===== config.mk =====
export PLATFORM = asap7
export DESIGN_NAME = cpu_step_controller
export DESIGN_NICKNAME = d
export VERILOG_FILES = /design/src/rtl/cpu_step_controller.sv
export SDC_FILE = /design/constraint.sdc
export NUM_CORES = 1
export LEC_CHECK = 0
export BUFFER_PORTS_ARGS = -buffer_cell BUFx4_ASAP7_75t_R
export CAP_MARGIN = 30
export CORE_MARGIN = 1.5
export CORE_UTILIZATION = 45
export CORNER = BC
export DETAILED_ROUTE_END_ITERATION = 16
export PLACE_DENSITY_LB_ADDON = 0.08
export SLEW_MARGIN = 25
export SYNTH_ARGS = -nofsm -noshare
export SYNTH_HDL_FRONTEND = slang
export SYNTH_SLANG_ARGS = --single-unit

===== constraint.sdc =====
# times in ps, capacitances in fF
create_clock -name clk -period 338 [get_ports clk]
set_clock_uncertainty 10 [all_clocks]
set_input_delay 33.8 -clock clk [delete_from_list [all_inputs] [get_ports clk]]
set_output_delay 33.8 -clock clk [all_outputs]
set_load 2 [all_outputs]

===== src/rtl/cpu_step_controller.sv =====
// Execution sequencer: issues one-cycle cpu_ce pulses in halted / free-run / single-step / breakpoint modes.
// Optional build macro RUN_LIMIT_EN adds a run_limit input that stops RUN after a fixed number of pulses.
module cpu_step_controller #(
    parameter int TICK_DIV        = 25000000,
    parameter int DEBOUNCE_CYCLES = 500000,
    parameter int PC_W            = 8
) (
    input  logic            clk,
    input  logic            rst,
    input  logic            run_sw,
    input  logic            step_key,
    input  logic            bp_en,
    input  logic [PC_W-1:0] bp_addr,
    input  logic [PC_W-1:0] pc,
`ifdef RUN_LIMIT_EN
    input  logic [15:0]     run_limit,
`endif
    output logic            cpu_ce,
    output logic [1:0]      state,
    output logic            halted,
    output logic [15:0]     step_count
);

    localparam int TICK_W = (TICK_DIV > 1) ? $clog2(TICK_DIV) : 1;
    localparam int DB_W   = (DEBOUNCE_CYCLES > 1) ? $clog2(DEBOUNCE_CYCLES) : 1;
    localparam logic [TICK_W-1:0] TICK_LAST = TICK_W'(TICK_DIV - 1);
    localparam logic [DB_W-1:0]   DB_LAST   = DB_W'(DEBOUNCE_CYCLES - 1);

    typedef enum logic [1:0] {
        ST_IDLE  = 2'd0,
        ST_RUN   = 2'd1,
        ST_STEP  = 2'd2,
        ST_BREAK = 2'd3
    } state_t;

    logic              run_meta_r;
    logic              run_sync_r;
    logic              key_meta_r;
    logic              key_sync_r;
    logic              key_acc_r;
    logic [DB_W-1:0]   db_cnt_r;
    state_t            state_r;
    state_t            next_state_s;
    logic              cpu_ce_r;
    logic              halted_r;
    logic [15:0]       step_count_r;
    logic [TICK_W-1:0] tick_r;
    logic              bp_skip_r;

    logic              key_diff_s;
    logic              db_done_s;
    logic              step_evt_s;
    logic              tick_due_s;
    logic              bp_match_s;
    logic              run_req_s;
    logic              limit_hit_s;
    logic              ce_next_s;
    logic              bp_hit_s;

`ifdef RUN_LIMIT_EN
    logic [15:0]       run_cnt_r;
    logic              run_block_r;
`endif

    // Two-flop synchronizers; the key idles high (released)
    always_ff @(posedge clk) begin
        if (rst) begin
            run_meta_r <= 1'b0;
            run_sync_r <= 1'b0;
            key_meta_r <= 1'b1;
            key_sync_r <= 1'b1;
        end else begin
            run_meta_r <= run_sw;
            run_sync_r <= run_meta_r;
            key_meta_r <= step_key;
            key_sync_r <= key_meta_r;
        end
    end

    // Debounce qualification; a press is a 1->0 change of the accepted level
    always_comb begin
        key_diff_s = (key_sync_r != key_acc_r);
        db_done_s  = key_diff_s && (db_cnt_r == DB_LAST);
        step_evt_s = db_done_s && key_acc_r;
    end

    // Accepted key level and stability counter
    always_ff @(posedge clk) begin
        if (rst) begin
            key_acc_r <= 1'b1;
            db_cnt_r  <= '0;
        end else if (db_done_s) begin
            key_acc_r <= key_sync_r;
            db_cnt_r  <= '0;
        end else if (key_diff_s) begin
            key_acc_r <= key_acc_r;
            db_cnt_r  <= db_cnt_r + DB_W'(1);
        end else begin
            key_acc_r <= key_acc_r;
            db_cnt_r  <= '0;
        end
    end

    // Run request qualification; a spent run limit blocks RUN until run_sw drops
    always_comb begin
        tick_due_s = (tick_r == TICK_LAST);
        bp_match_s = bp_en && (pc == bp_addr) && !bp_skip_r;
`ifdef RUN_LIMIT_EN
        run_req_s   = run_sync_r && !run_block_r;
        limit_hit_s = (state_r == ST_RUN) && tick_due_s && !bp_match_s &&
                      (run_limit != 16'd0) && ((run_cnt_r + 16'd1) == run_limit);
`else
        run_req_s   = run_sync_r;
        limit_hit_s = 1'b0;
`endif
    end

    // Next-state and pulse decision
    always_comb begin
        next_state_s = state_r;
        ce_next_s    = 1'b0;
        bp_hit_s     = 1'b0;
        case (state_r)
            ST_IDLE: begin
                // A pulse still in flight from RUN blocks a step so cpu_ce never doubles
                if (run_req_s) begin
                    next_state_s = ST_RUN;
                end else if (step_evt_s && !cpu_ce_r) begin
                    next_state_s = ST_STEP;
                    ce_next_s    = 1'b1;
                end else begin
                    next_state_s = ST_IDLE;
                end
            end
            ST_STEP: begin
                if (run_req_s) begin
                    next_state_s = ST_RUN;
                end else begin
                    next_state_s = ST_IDLE;
                end
            end
            ST_RUN: begin
                if (tick_due_s && bp_match_s) begin
                    next_state_s = ST_BREAK;
                    bp_hit_s     = 1'b1;
                end else begin
                    ce_next_s = tick_due_s;
                    if (!run_sync_r || limit_hit_s) begin
                        next_state_s = ST_IDLE;
                    end else begin
                        next_state_s = ST_RUN;
                    end
                end
            end
            ST_BREAK: begin
                if (step_evt_s) begin
                    next_state_s = ST_STEP;
                    ce_next_s    = 1'b1;
                end else if (!run_sync_r) begin
                    next_state_s = ST_IDLE;
                end else begin
                    next_state_s = ST_BREAK;
                end
            end
            default: begin
                next_state_s = ST_IDLE;
            end
        endcase
    end

    // State, pulse and halted registers
    always_ff @(posedge clk) begin
        if (rst) begin
            state_r  <= ST_IDLE;
            cpu_ce_r <= 1'b0;
            halted_r <= 1'b1;
        end else begin
            state_r  <= next_state_s;
            cpu_ce_r <= ce_next_s;
            halted_r <= (next_state_s == ST_IDLE) || (next_state_s == ST_BREAK);
        end
    end

    // Rate divider; held at zero outside RUN so every entry starts a full period
    always_ff @(posedge clk) begin
        if (rst) begin
            tick_r <= '0;
        end else if (state_r == ST_RUN) begin
            tick_r <= tick_due_s ? '0 : (tick_r + TICK_W'(1));
        end else begin
            tick_r <= '0;
        end
    end

    // Pulse counter and breakpoint skip flag
    always_ff @(posedge clk) begin
        if (rst) begin
            step_count_r <= 16'd0;
            bp_skip_r    <= 1'b0;
        end else if (ce_next_s) begin
            step_count_r <= step_count_r + 16'd1;
            bp_skip_r    <= 1'b0;
        end else if (bp_hit_s) begin
            step_count_r <= step_count_r;
            bp_skip_r    <= 1'b1;
        end else begin
            step_count_r <= step_count_r;
            bp_skip_r    <= bp_skip_r;
        end
    end

`ifdef RUN_LIMIT_EN
    // Pulses issued since RUN entry, and the block that holds IDLE after the limit
    always_ff @(posedge clk) begin
        if (rst) begin
            run_cnt_r   <= 16'd0;
            run_block_r <= 1'b0;
        end else begin
            if (state_r != ST_RUN) begin
                run_cnt_r <= 16'd0;
            end else if (ce_next_s) begin
                run_cnt_r <= run_cnt_r + 16'd1;
            end else begin
                run_cnt_r <= run_cnt_r;
            end
            if (limit_hit_s) begin
                run_block_r <= 1'b1;
            end else if (!run_sync_r) begin
                run_block_r <= 1'b0;
            end else begin
                run_block_r <= run_block_r;
            end
        end
    end
`endif

    assign cpu_ce     = cpu_ce_r;
    assign state      = state_r;
    assign halted     = halted_r;
    assign step_count = step_count_r;

endmodule


==> results of run 1 <==
[what timing repair did]
action / in CTS / in global routing
hold buffers: 3 / 0
setup endpoints to repair: 0 / 0
endpoints found under the hold margin: 4 / 0
gates resized for setup: 0 / 0
[flip-flops by register name (all words and copies together), names as in the netlist, 2 cells and up]
register    flops
db_cnt_r       19
step_count     16
tick_r         25
state           2
[worst paths after layout]
check | from | endpoint
max reg2reg | tick_r[0] | tick_r[19]
min reg2reg | key_meta_r | key_sync_r
min | run_sw | run_meta_r
max | tick_r[0] | tick_r[19]
[cell families after synthesis]
kind of cell | Yosys count
buffers and inverters | 56
AO/OA/AOI/OAI | 54
flip-flops | 70
AND/OR/NAND/NOR | 176
XOR/XNOR | 19
[cells in the final DEF (no fill, tap or decap), types with 2 or more instances in the layout]
cell type  count
AOI211x1       3
XOR2x2        13
AND3x1        35
DFFHQNx1      70
OR2x4          3
AND4x1         4
OA211x2        4
BUFx4         40
OR4x1         18
NAND2x1       23
OA21x2         3
OR2x2         21
AND5x1         2
BUFx3          4
AO221x1        2
BUFx2         14
AND2x2        18
OR3x1         19
OAI21x1       26
XNOR2x2        5
INVx1         42
NOR2x1        14
AOI21x1        7
BUFx4f         2
AO21x1         5
OR5x1          9
NOR3x1         5
[routing by layer]
metal / global-route usage / vias up / part of all wire / wire (um)
M1: - / 1374 / - / -
M2: 0.128 / 1755 / 0.43 / 344
M3: 0.106 / 93 / 0.47 / 376
M4: 0.0265 / 30 / 0.075 / 60
M5: 0.0184 / 0 / 0.029 / 23
M6: 0 / 0 / 0 / 0
M7: 0 / - / 0 / 0
[worst max-delay path: cells and delay by family, from the launching register on]
kind,cells,cell delay (ps)
simple gates,6,209
flops,1,51
xor+xnor,1,25
[area by class of cell]
cell class / instances / area (um2) / share of cell area
multi-input cells: 249 / 26.2 / 0.459
flip-flops and latches: 70 / 20.4 / 0.357
repair buffers: 47 / 4.65 / 0.0814
well taps: 76 / 2.22 / 0.0388
inverters: 42 / 1.84 / 0.0322
clock buffers: 15 / 1.71 / 0.0299
clock inverters: 1 / 0.0729 / 0.00128
[per-stage QoR]
| stage | cells | total power [uW] | worst slack (ps) |
|---|---|---|---|
| CTS | 500 | 573 | 34.6 |
| global route | 500 | 584 | 25.1 |
| finish | 500 | 569 | 34.0 |
| floorplan | 375 | 341 | 33.7 |
| global placement | 481 | 352 | 36.1 |
| detailed placement | 481 | 352 | 34.2 |
[power groups by stage]
| stage | Clock, uW | Sequential [uW] | Combinational [uW] |
|---|---|---|---|
| final | 229 | 312 | 27.5 |
| after global placement | 0 | 325 | 26.9 |
| after CTS | 233 | 312 | 27.8 |
| after global routing | 243 | 312 | 28.7 |
| after detailed placement | 0 | 325 | 27.1 |
| after floorplan | 0 | 325 | 16.0 |
==> out/qor.txt, run 1 <==
final instance area = 57.1 um2
P_int = 444 uW
final setup fails = 0
fin crit share = 0.899
xor/xnor cell area share of the yosys netlist = 0.0617
max incr delay on CP = 51 ps
Synth cell types = 36
P_leak = 0.0359 uW
sw frac = 0.219
syn nets = 396
top post-synthesis cells by area = DFFHQNx1, AND3x1, OAI21x1
Vias = 3,252
largest family of logic cells by synthesized area = simple AND/OR/NAND/NOR gates
Routed Antenna Nets = 0
Clk pin slew, worst setup/hold paths = 26 ps
maximum clock path buffer count = 2
reg-to-reg slack, setup = 34 ps
first-pass GRT wire length = 1380 um
most frequent cell after synthesis = DFFHQNx1
dominant cell type by area after synthesis = DFFHQNx1
Die X = 13.5 um
outcome = finished clean
I/O Pins = 41
GRT Resource Usage Total = 0.0566
Synth Register Bits = 70
placed cell area = 55.1 um2
HPWL after DPL = 605 um
Chip Height = 13.5 um
crit-path max FO = 8
Power Density = 9960 nW/um2
post-synthesis sequential area ratio = 0.411
hold path depth = 3
share of cells above drive strength 1 = 0.318
clock root buffer = BUFx2
Fin Setup TNS = 0 ps
CTS tree = built
Clk Latency, worst-skew pair = 46 ps
FFs w/ async S/R, synth = 0
H-tree depth = 3
area delta synth->final = 15.1%
area share of the largest cell type after synthesis = 0.411
min cycle time layout = 304 ps
die area = 182 um2
clock power share = 0.403
P_sw = 125 uW
Crit. End Element = flip-flop
drt wl/cell = 1.61 um
Crit Path Class = reg -> reg
core area = 107 um2
pin count of the biggest net entering global routing = 25
Mapped Area = 49.6 um2
fin. max-slew vios = 0
RD Place Congestion = 0.497
Post-CTS Setup Inserts = 0
vias per std cell = 6.50
Pre-antenna DRT Iters = 4
Ys Warns = 1
gr ovfl total = 0
DRC viols = 0
max cap viols = 0
hold slack final = 5.83 ps
Clock Sinks = 70
final design utilization = 0.531
Min-Delay Path Class = in -> reg
Fillers = 586
complex-gate fraction of the synthesized area = 0.130
Synth Flop Type = DFFHQNx1
final hold violation count = 0
Initial Util = 0.462
post-synthesis adder-cell area fraction = 0
simple logic cell fraction of the synthesized area = 0.336
Num CTS Buffers = 9
CP cell instances = OR5x1 -> OR5x2 -> OR4x2 -> OR4x1 -> OR2x2 -> XOR2x2 -> AND2x2
Fmax = 3290 MHz
Slew headroom = 0.712
DR iter-0 viols = 72
number of diodes = 0
nets = 440
worst r2r path cells = 7
unrepaired setup endpoints after global routing = no
DRT Wirelength = 805 um
Commonest cells post-synth = DFFHQNx1, INVx1, AND3x1, OAI21x1, NAND2x1
vias in the first global route = 3,147
Arr. time, crit path = 332 ps
Critical Path RT = 366 ps
Rows = 38
CP max-delay cell = DFFHQNx1
IO Port Bufs = 40
Seq pwr share = 0.548
Post-Synthesis Cells = 375
Combinational Power Share = 0.048
Avg Inst Size Synth = 0.132 um2
Setup crit start kind = flip-flop
maximum vdd ir drop = 0.00354 V
measured slew at the worst slew-check pin = 92.2 ps
No activity file was read; power rests on OpenSTA's default activity.
==> run 2, diff against run 1 <==
Settings changed: PLACE_DENSITY from default to 0.67, PLACE_DENSITY_LB_ADDON 0.08 to default.
Clock period 338 ps to 300 ps, I/O delays scaled along.
==> run 2 against run 1 <==
Worst setup slack got worse by 22 ps. Count of clock-buffer cells in the layout fell by 1. Total power rose by 14%. Final cell count rose by 1.4%.
==> out/qor.txt, run 2 (synthesis results as in run 1) <==
outcome = finished clean
nets = 448
Clock Sinks = 70
Crit Path Class = reg -> reg
largest reg by FF count = tick_r
IO Port Bufs = 40
gr ovfl total = 0
GRT Resource Usage Total = 0.0570
Combinational Power Share = 0.049
most common cell after layout, fill and taps aside = DFFHQNx1
min cycle time layout = 288 ps
PnR worst setup slack = 12.2 ps
I/O Pins = 41
crit-path max FO = 8
P_leak = 0.0370 uW
unrepaired setup endpoints after global routing = no
fin crit share = 0.959
P_sw = 139 uW
Hold Path Sink = step_count[2]
DR iter-0 viols = 45
vias per std cell = 6.42
max incr delay on CP = 45 ps
Seq pwr share = 0.540
Die X = 13.5 um
Num CTS Buffers = 9
most frequent cells in the layout = DFFHQNx1, INVx1, BUFx4
DRT Wirelength = 822 um
hold path depth = 3
maximum vdd ir drop = 0.00457 V
Setup crit start kind = flip-flop
max cap viols = 0
M3 wire len = 405 um
CP cell instances = OR5x1 -> OR5x2 -> OR4x2 -> OR4x1 -> OR2x2 -> XOR2x2 -> AND2x2
first-pass GRT wire length = 1380 um
Rows = 38
Pre-antenna DRT Iters = 2
worst reg2reg path endpoint = tick_r[19]
M4 WL = 39 um
hold slack final = 7.99 ps
clock root buffer = BUFx2
Crit. End Element = flip-flop
final design utilization = 0.538
pin count of the biggest net entering global routing = 25
measured slew at the worst slew-check pin = 92.1 ps
clock power share = 0.411
Clk Latency, worst-skew pair = 46 ps
maximum clock path buffer count = 2
CP max-delay cell = DFFHQNx1
worst r2r path cells = 7
vias in the first global route = 3,253
reg-to-reg slack, setup = 12 ps
Routed Antenna Nets = 0
final hold violation count = 0
Chip Height = 13.5 um
Arr. time, crit path = 316 ps
number of diodes = 0
DRC viols = 0
final setup fails = 0
RR Startpoint = tick_r[3]
share of cells above drive strength 1 = 0.329
WP depth = 7
Critical Path RT = 328 ps
drt wl/cell = 1.62 um
Worst Min Path Start = rst
area delta synth->final = 16.6%
core area = 107 um2
Place WS = 11.1 ps
Fillers = 561
P_int = 511 uW
Clk pin slew, worst setup/hold paths = 26 ps
Post-CTS Setup Inserts = 0
Min-Delay Path Class = in -> reg
CTS tree = built
M2 wire length = 335 um
max reg flops = 25
worst path bufs/invs = 0
sw frac = 0.214
Vias = 3,255
Power Density = 11,200 nW/um2
Initial Util = 0.462
fin. max-slew vios = 0
die area = 182 um2
cell family with most CP delay = simple AND/OR/NAND/NOR gates
HPWL after DPL = 634 um
Fmax = 3470 MHz
RD Place Congestion = 0.525
Slew headroom = 0.712
H-tree depth = 3
==> run 2: cell types whose count changed in the layout (fill, tap and decap cells not counted) <==
cell,delta
BUFx12,+1
BUFx2,+1
BUFx3,+6
BUFx4f,-1
==> run 2: routing by layer <==
layer / track usage / vias to the layer above / share of wire
M7: 0 / - / 0
M6: 0 / 0 / 0
M5: 0.0238 / 0 / 0.051
M4: 0.0208 / 48 / 0.047
M3: 0.117 / 93 / 0.49
M2: 0.116 / 1725 / 0.41
M1: - / 1389 / -
==> run 2: final cells by class <==
class	count	area, um2	area share
Sequential cell	70	20.4	0.353
Timing Repair Buffer	55	5.32	0.0920
Multi-Input combinational cell	249	26.2	0.453
Clock inverter	1	0.0729	0.00126
Tap cell	76	2.22	0.0383
Inverter	42	1.84	0.0318
Clock buffer	14	1.75	0.0302
==> run 2: worst max path at each step <==
stage	startpoint	end	slack [ps]
after floorplan	tick_r[0]	tick_r[21]	-4
after global placement	tick_r[3]	tick_r[19]	13
after detailed placement	tick_r[3]	tick_r[19]	11
after CTS	tick_r[3]	tick_r[19]	13
after global routing	tick_r[3]	tick_r[19]	6
final	tick_r[3]	tick_r[19]	12
==> run 2: worst reg2reg max path: stages, from the launching register on <==
cell and delay (ps):
DFFHQNx1 45, OR5x1 36, OR5x2 40, OR4x2 37, OR4x1 45, OR2x2 29
XOR2x2 25, AND2x2 14
==> run 2: through the flow <==
step	area (um2)	setup TNS (ps)	total power (uW)	instances
after floorplan	49.6	-7.67	384	375
after global placement	55.7	0	396	487
after detailed placement	55.7	0	396	487
after CTS	57.8	0	653	506
after global routing	57.8	0	667	507
final	57.8	0	650	507
==> run 2: what timing repair did <==
item	in CTS	in global routing
hold buffers	4	1
hold endpoints to repair	10	1
endpoints found under the setup margin	0	0
gates resized for setup	0	0
==> run 2: power by group through the flow <==
stage	registers, uW	logic, uW	clock network (uW)
finish	351	31.9	267
global route	352	33.4	282
CTS	351	31.9	270
detailed placement	366	30.7	0
global placement	366	30.5	0
floorplan	366	18.0	0
==> run 3, diff against run 2 <==
Settings changed: ABC_AREA from default to 1, PLACE_DENSITY 0.67 to 0.66.
==> run 3 against run 2 <==
Via count is 22% higher. First-iteration DRC count is 20% higher. Non-clock buffer count is 8 lower. Maximum frequency is 24% higher. Critical path depth is 1 higher. Worst hold slack worse by 3.2 ps. Global-route usage is 0.063 points lower. Sequential power hardly changed. Cell area is 25% higher. Sequential share of layout area is 7.2 points lower.
==> out/qor.txt, run 3 <==
Multi-input gate area = 39.4 um2
RD Place Congestion = 0.519
Register Area = 20.4 um2
gr ovfl total = 0
IO Port Bufs = 40
Synth Register Bits = 70
unrepaired setup endpoints after global routing = no
CP max-delay cell = DFFHQNx1
RR Startpoint = db_cnt_r[5]
P_leak = 0.0440 uW
Rows = 44
fin crit share = 0.773
post-synthesis sequential area ratio = 0.313
FFs w/ async S/R, synth = 0
Fin Setup TNS = 0 ps
Arr. time, crit path = 257 ps
outcome = finished clean
Setup crit start kind = flip-flop
final instance area = 72.6 um2
hold path depth = 3
first-pass GRT wire length = 1700 um
most frequent cells in the layout = NAND2x1, INVx1, DFFHQNx1
Pre-antenna DRT Iters = 4
cell family with most CP delay = simple AND/OR/NAND/NOR gates
H-tree depth = 3
pin count of the biggest net entering global routing = 18
Clk Latency, worst-skew pair = 46 ps
Initial Util = 0.458
GRT Resource Usage Total = 0.0563
maximum clock path buffer count = 2
worst r2r path cells = 8
largest reg by FF count = tick_r
Worst setup endpoint = db_cnt_r[15]
hold slack final = 4.75 ps
reg-to-reg slack, setup = 68 ps
Avg Inst Size Synth = 0.126 um2
Die X = 15.0 um
CTS tree = built
vias per std cell = 6.09
HPWL after DPL = 792 um
Chip Height = 15.0 um
CP startpoint = db_cnt_r[5]
Min-Delay Path Class = in -> reg
Post-CTS Setup Inserts = 0
Fillers = 748
Clock Sinks = 70
core area = 142 um2
M2 wire length = 415 um
crit-path max FO = 9
drt wl/cell = 1.55 um
Crit Path Class = reg -> reg
Critical Path RT = 326 ps
Total Power = 637 uW
placed cell area = 70.7 um2
measured slew at the worst slew-check pin = 90.5 ps
die area = 226 um2
Crit. End Element = flip-flop
Ys Warns = 1
final hold violation count = 0
max reg flops = 25
DRT Wirelength = 1010 um
CP cell instances = INVx1 -> NOR2x1 -> NAND2x1 -> NOR3x1 -> NAND2x1 -> AND3x1 -> INVx1 -> AOI21x1
most common cell after layout, fill and taps aside = NAND2x1
final design utilization = 0.510
Slew headroom = 0.717
CTS resizes = 0
syn nets = 537
most frequent cell after synthesis = NAND2x1
M3 wire len = 499 um
share of cells above drive strength 1 = 0.241
Clk pin slew, worst setup/hold paths = 16 ps
Routed Antenna Nets = 0
Synth Flop Type = DFFHQNx1
maximum vdd ir drop = 0.00232 V
nets = 582
final setup fails = 0
M4 WL = 47 um
Commonest cells post-synth = NAND2x1, INVx1, DFFHQNx1, NOR2x1, NAND3x1
fin. max-slew vios = 0
I/O Pins = 41
area delta synth->final = 11.3%
Vias = 3,977
min cycle time layout = 232 ps
worst reg2reg path endpoint = db_cnt_r[15]
number of diodes = 0
Post-Synthesis Cells = 516
DRC viols = 0
top post-synthesis cells by area = DFFHQNx1, NAND2x1, NAND3x1
Synth cell types = 33
area share of the largest cell type after synthesis = 0.313
WP depth = 8
vias in the first global route = 3,913
Fmax = 4310 MHz
clock root buffer = BUFx4
Power Density = 8780 nW/um2
max incr delay on CP = 50 ps
DR iter-0 viols = 54
max cap viols = 0
Num CTS Buffers = 9
dominant cell type by area after synthesis = DFFHQNx1
worst path bufs/invs = 2
Mapped Area = 65.2 um2
[run 3: changes by cell type after synthesis, sizes merged, moves of 16 or more]
cell   change
OR3       -16
INV       +43
AOI21     +19
OR4       -16
OR2       -19
NOR2      +54
NAND3     +37
NAND2     +62
[run 3: stage by stage]
step / setup slack (ps) / std cells
5_1_grt: 55.1 / 653
3_5_place_dp: 62.9 / 634
6_report: 68.2 / 653
4_1_cts: 65.2 / 652
2_1_floorplan: 86.7 / 516
3_3_place_gp: 64.0 / 634
[run 3: area by class of cell]
type                    instances  share of cell area
multi-input cells             348               0.543
flip-flops and latches         70               0.281
repair buffers                 47              0.0647
inverters                      85              0.0540
well taps                      88              0.0354
clock buffers                  15              0.0221
[run 3: cell families after synthesis]
family                    after synthesis  synth area share
AOI/OAI and AO/OA                      54            0.0941
and+or+nand+nor                       272             0.456
xor gates and xnor gates               22            0.0541
DFF                                    70             0.313
buffers and inverters                  98            0.0832
[run 3: tightest hold or removal path, delay by kind of cell]
kind	cells	cell delay (ps)
and+or+nand+nor	1	15
buffers and inverters	2	27
[run 3: timing repair]
item,in CTS,in global routing
hold buffers,3,1
endpoints found under the setup margin,0,0
endpoints found under the hold margin,15,1
[run 3: layer usage]
layer	track usage	share of wire
M6	0	0
M5	0.0271	0.047
M3	0.112	0.49
M4	0.0142	0.047
M7	0	0
M2	0.121	0.41
[run 3: where the power goes]
group / internal, uW / switching [uW]
combinational: 21.5 / 19.8
sequential: 353 / 1.76
clock: 122 / 119
[run 3: worst min path at each step]
stage / from / slack [ps] / end
after detailed placement: key_meta_r / 21 / key_sync_r
after CTS: run_sw / 0.7 / run_meta_r
after global placement: key_meta_r / 21 / key_sync_r
final: step_key / 5 / key_meta_r
after global routing: step_key / 2 / key_meta_r
after floorplan: key_meta_r / 20 / key_sync_r
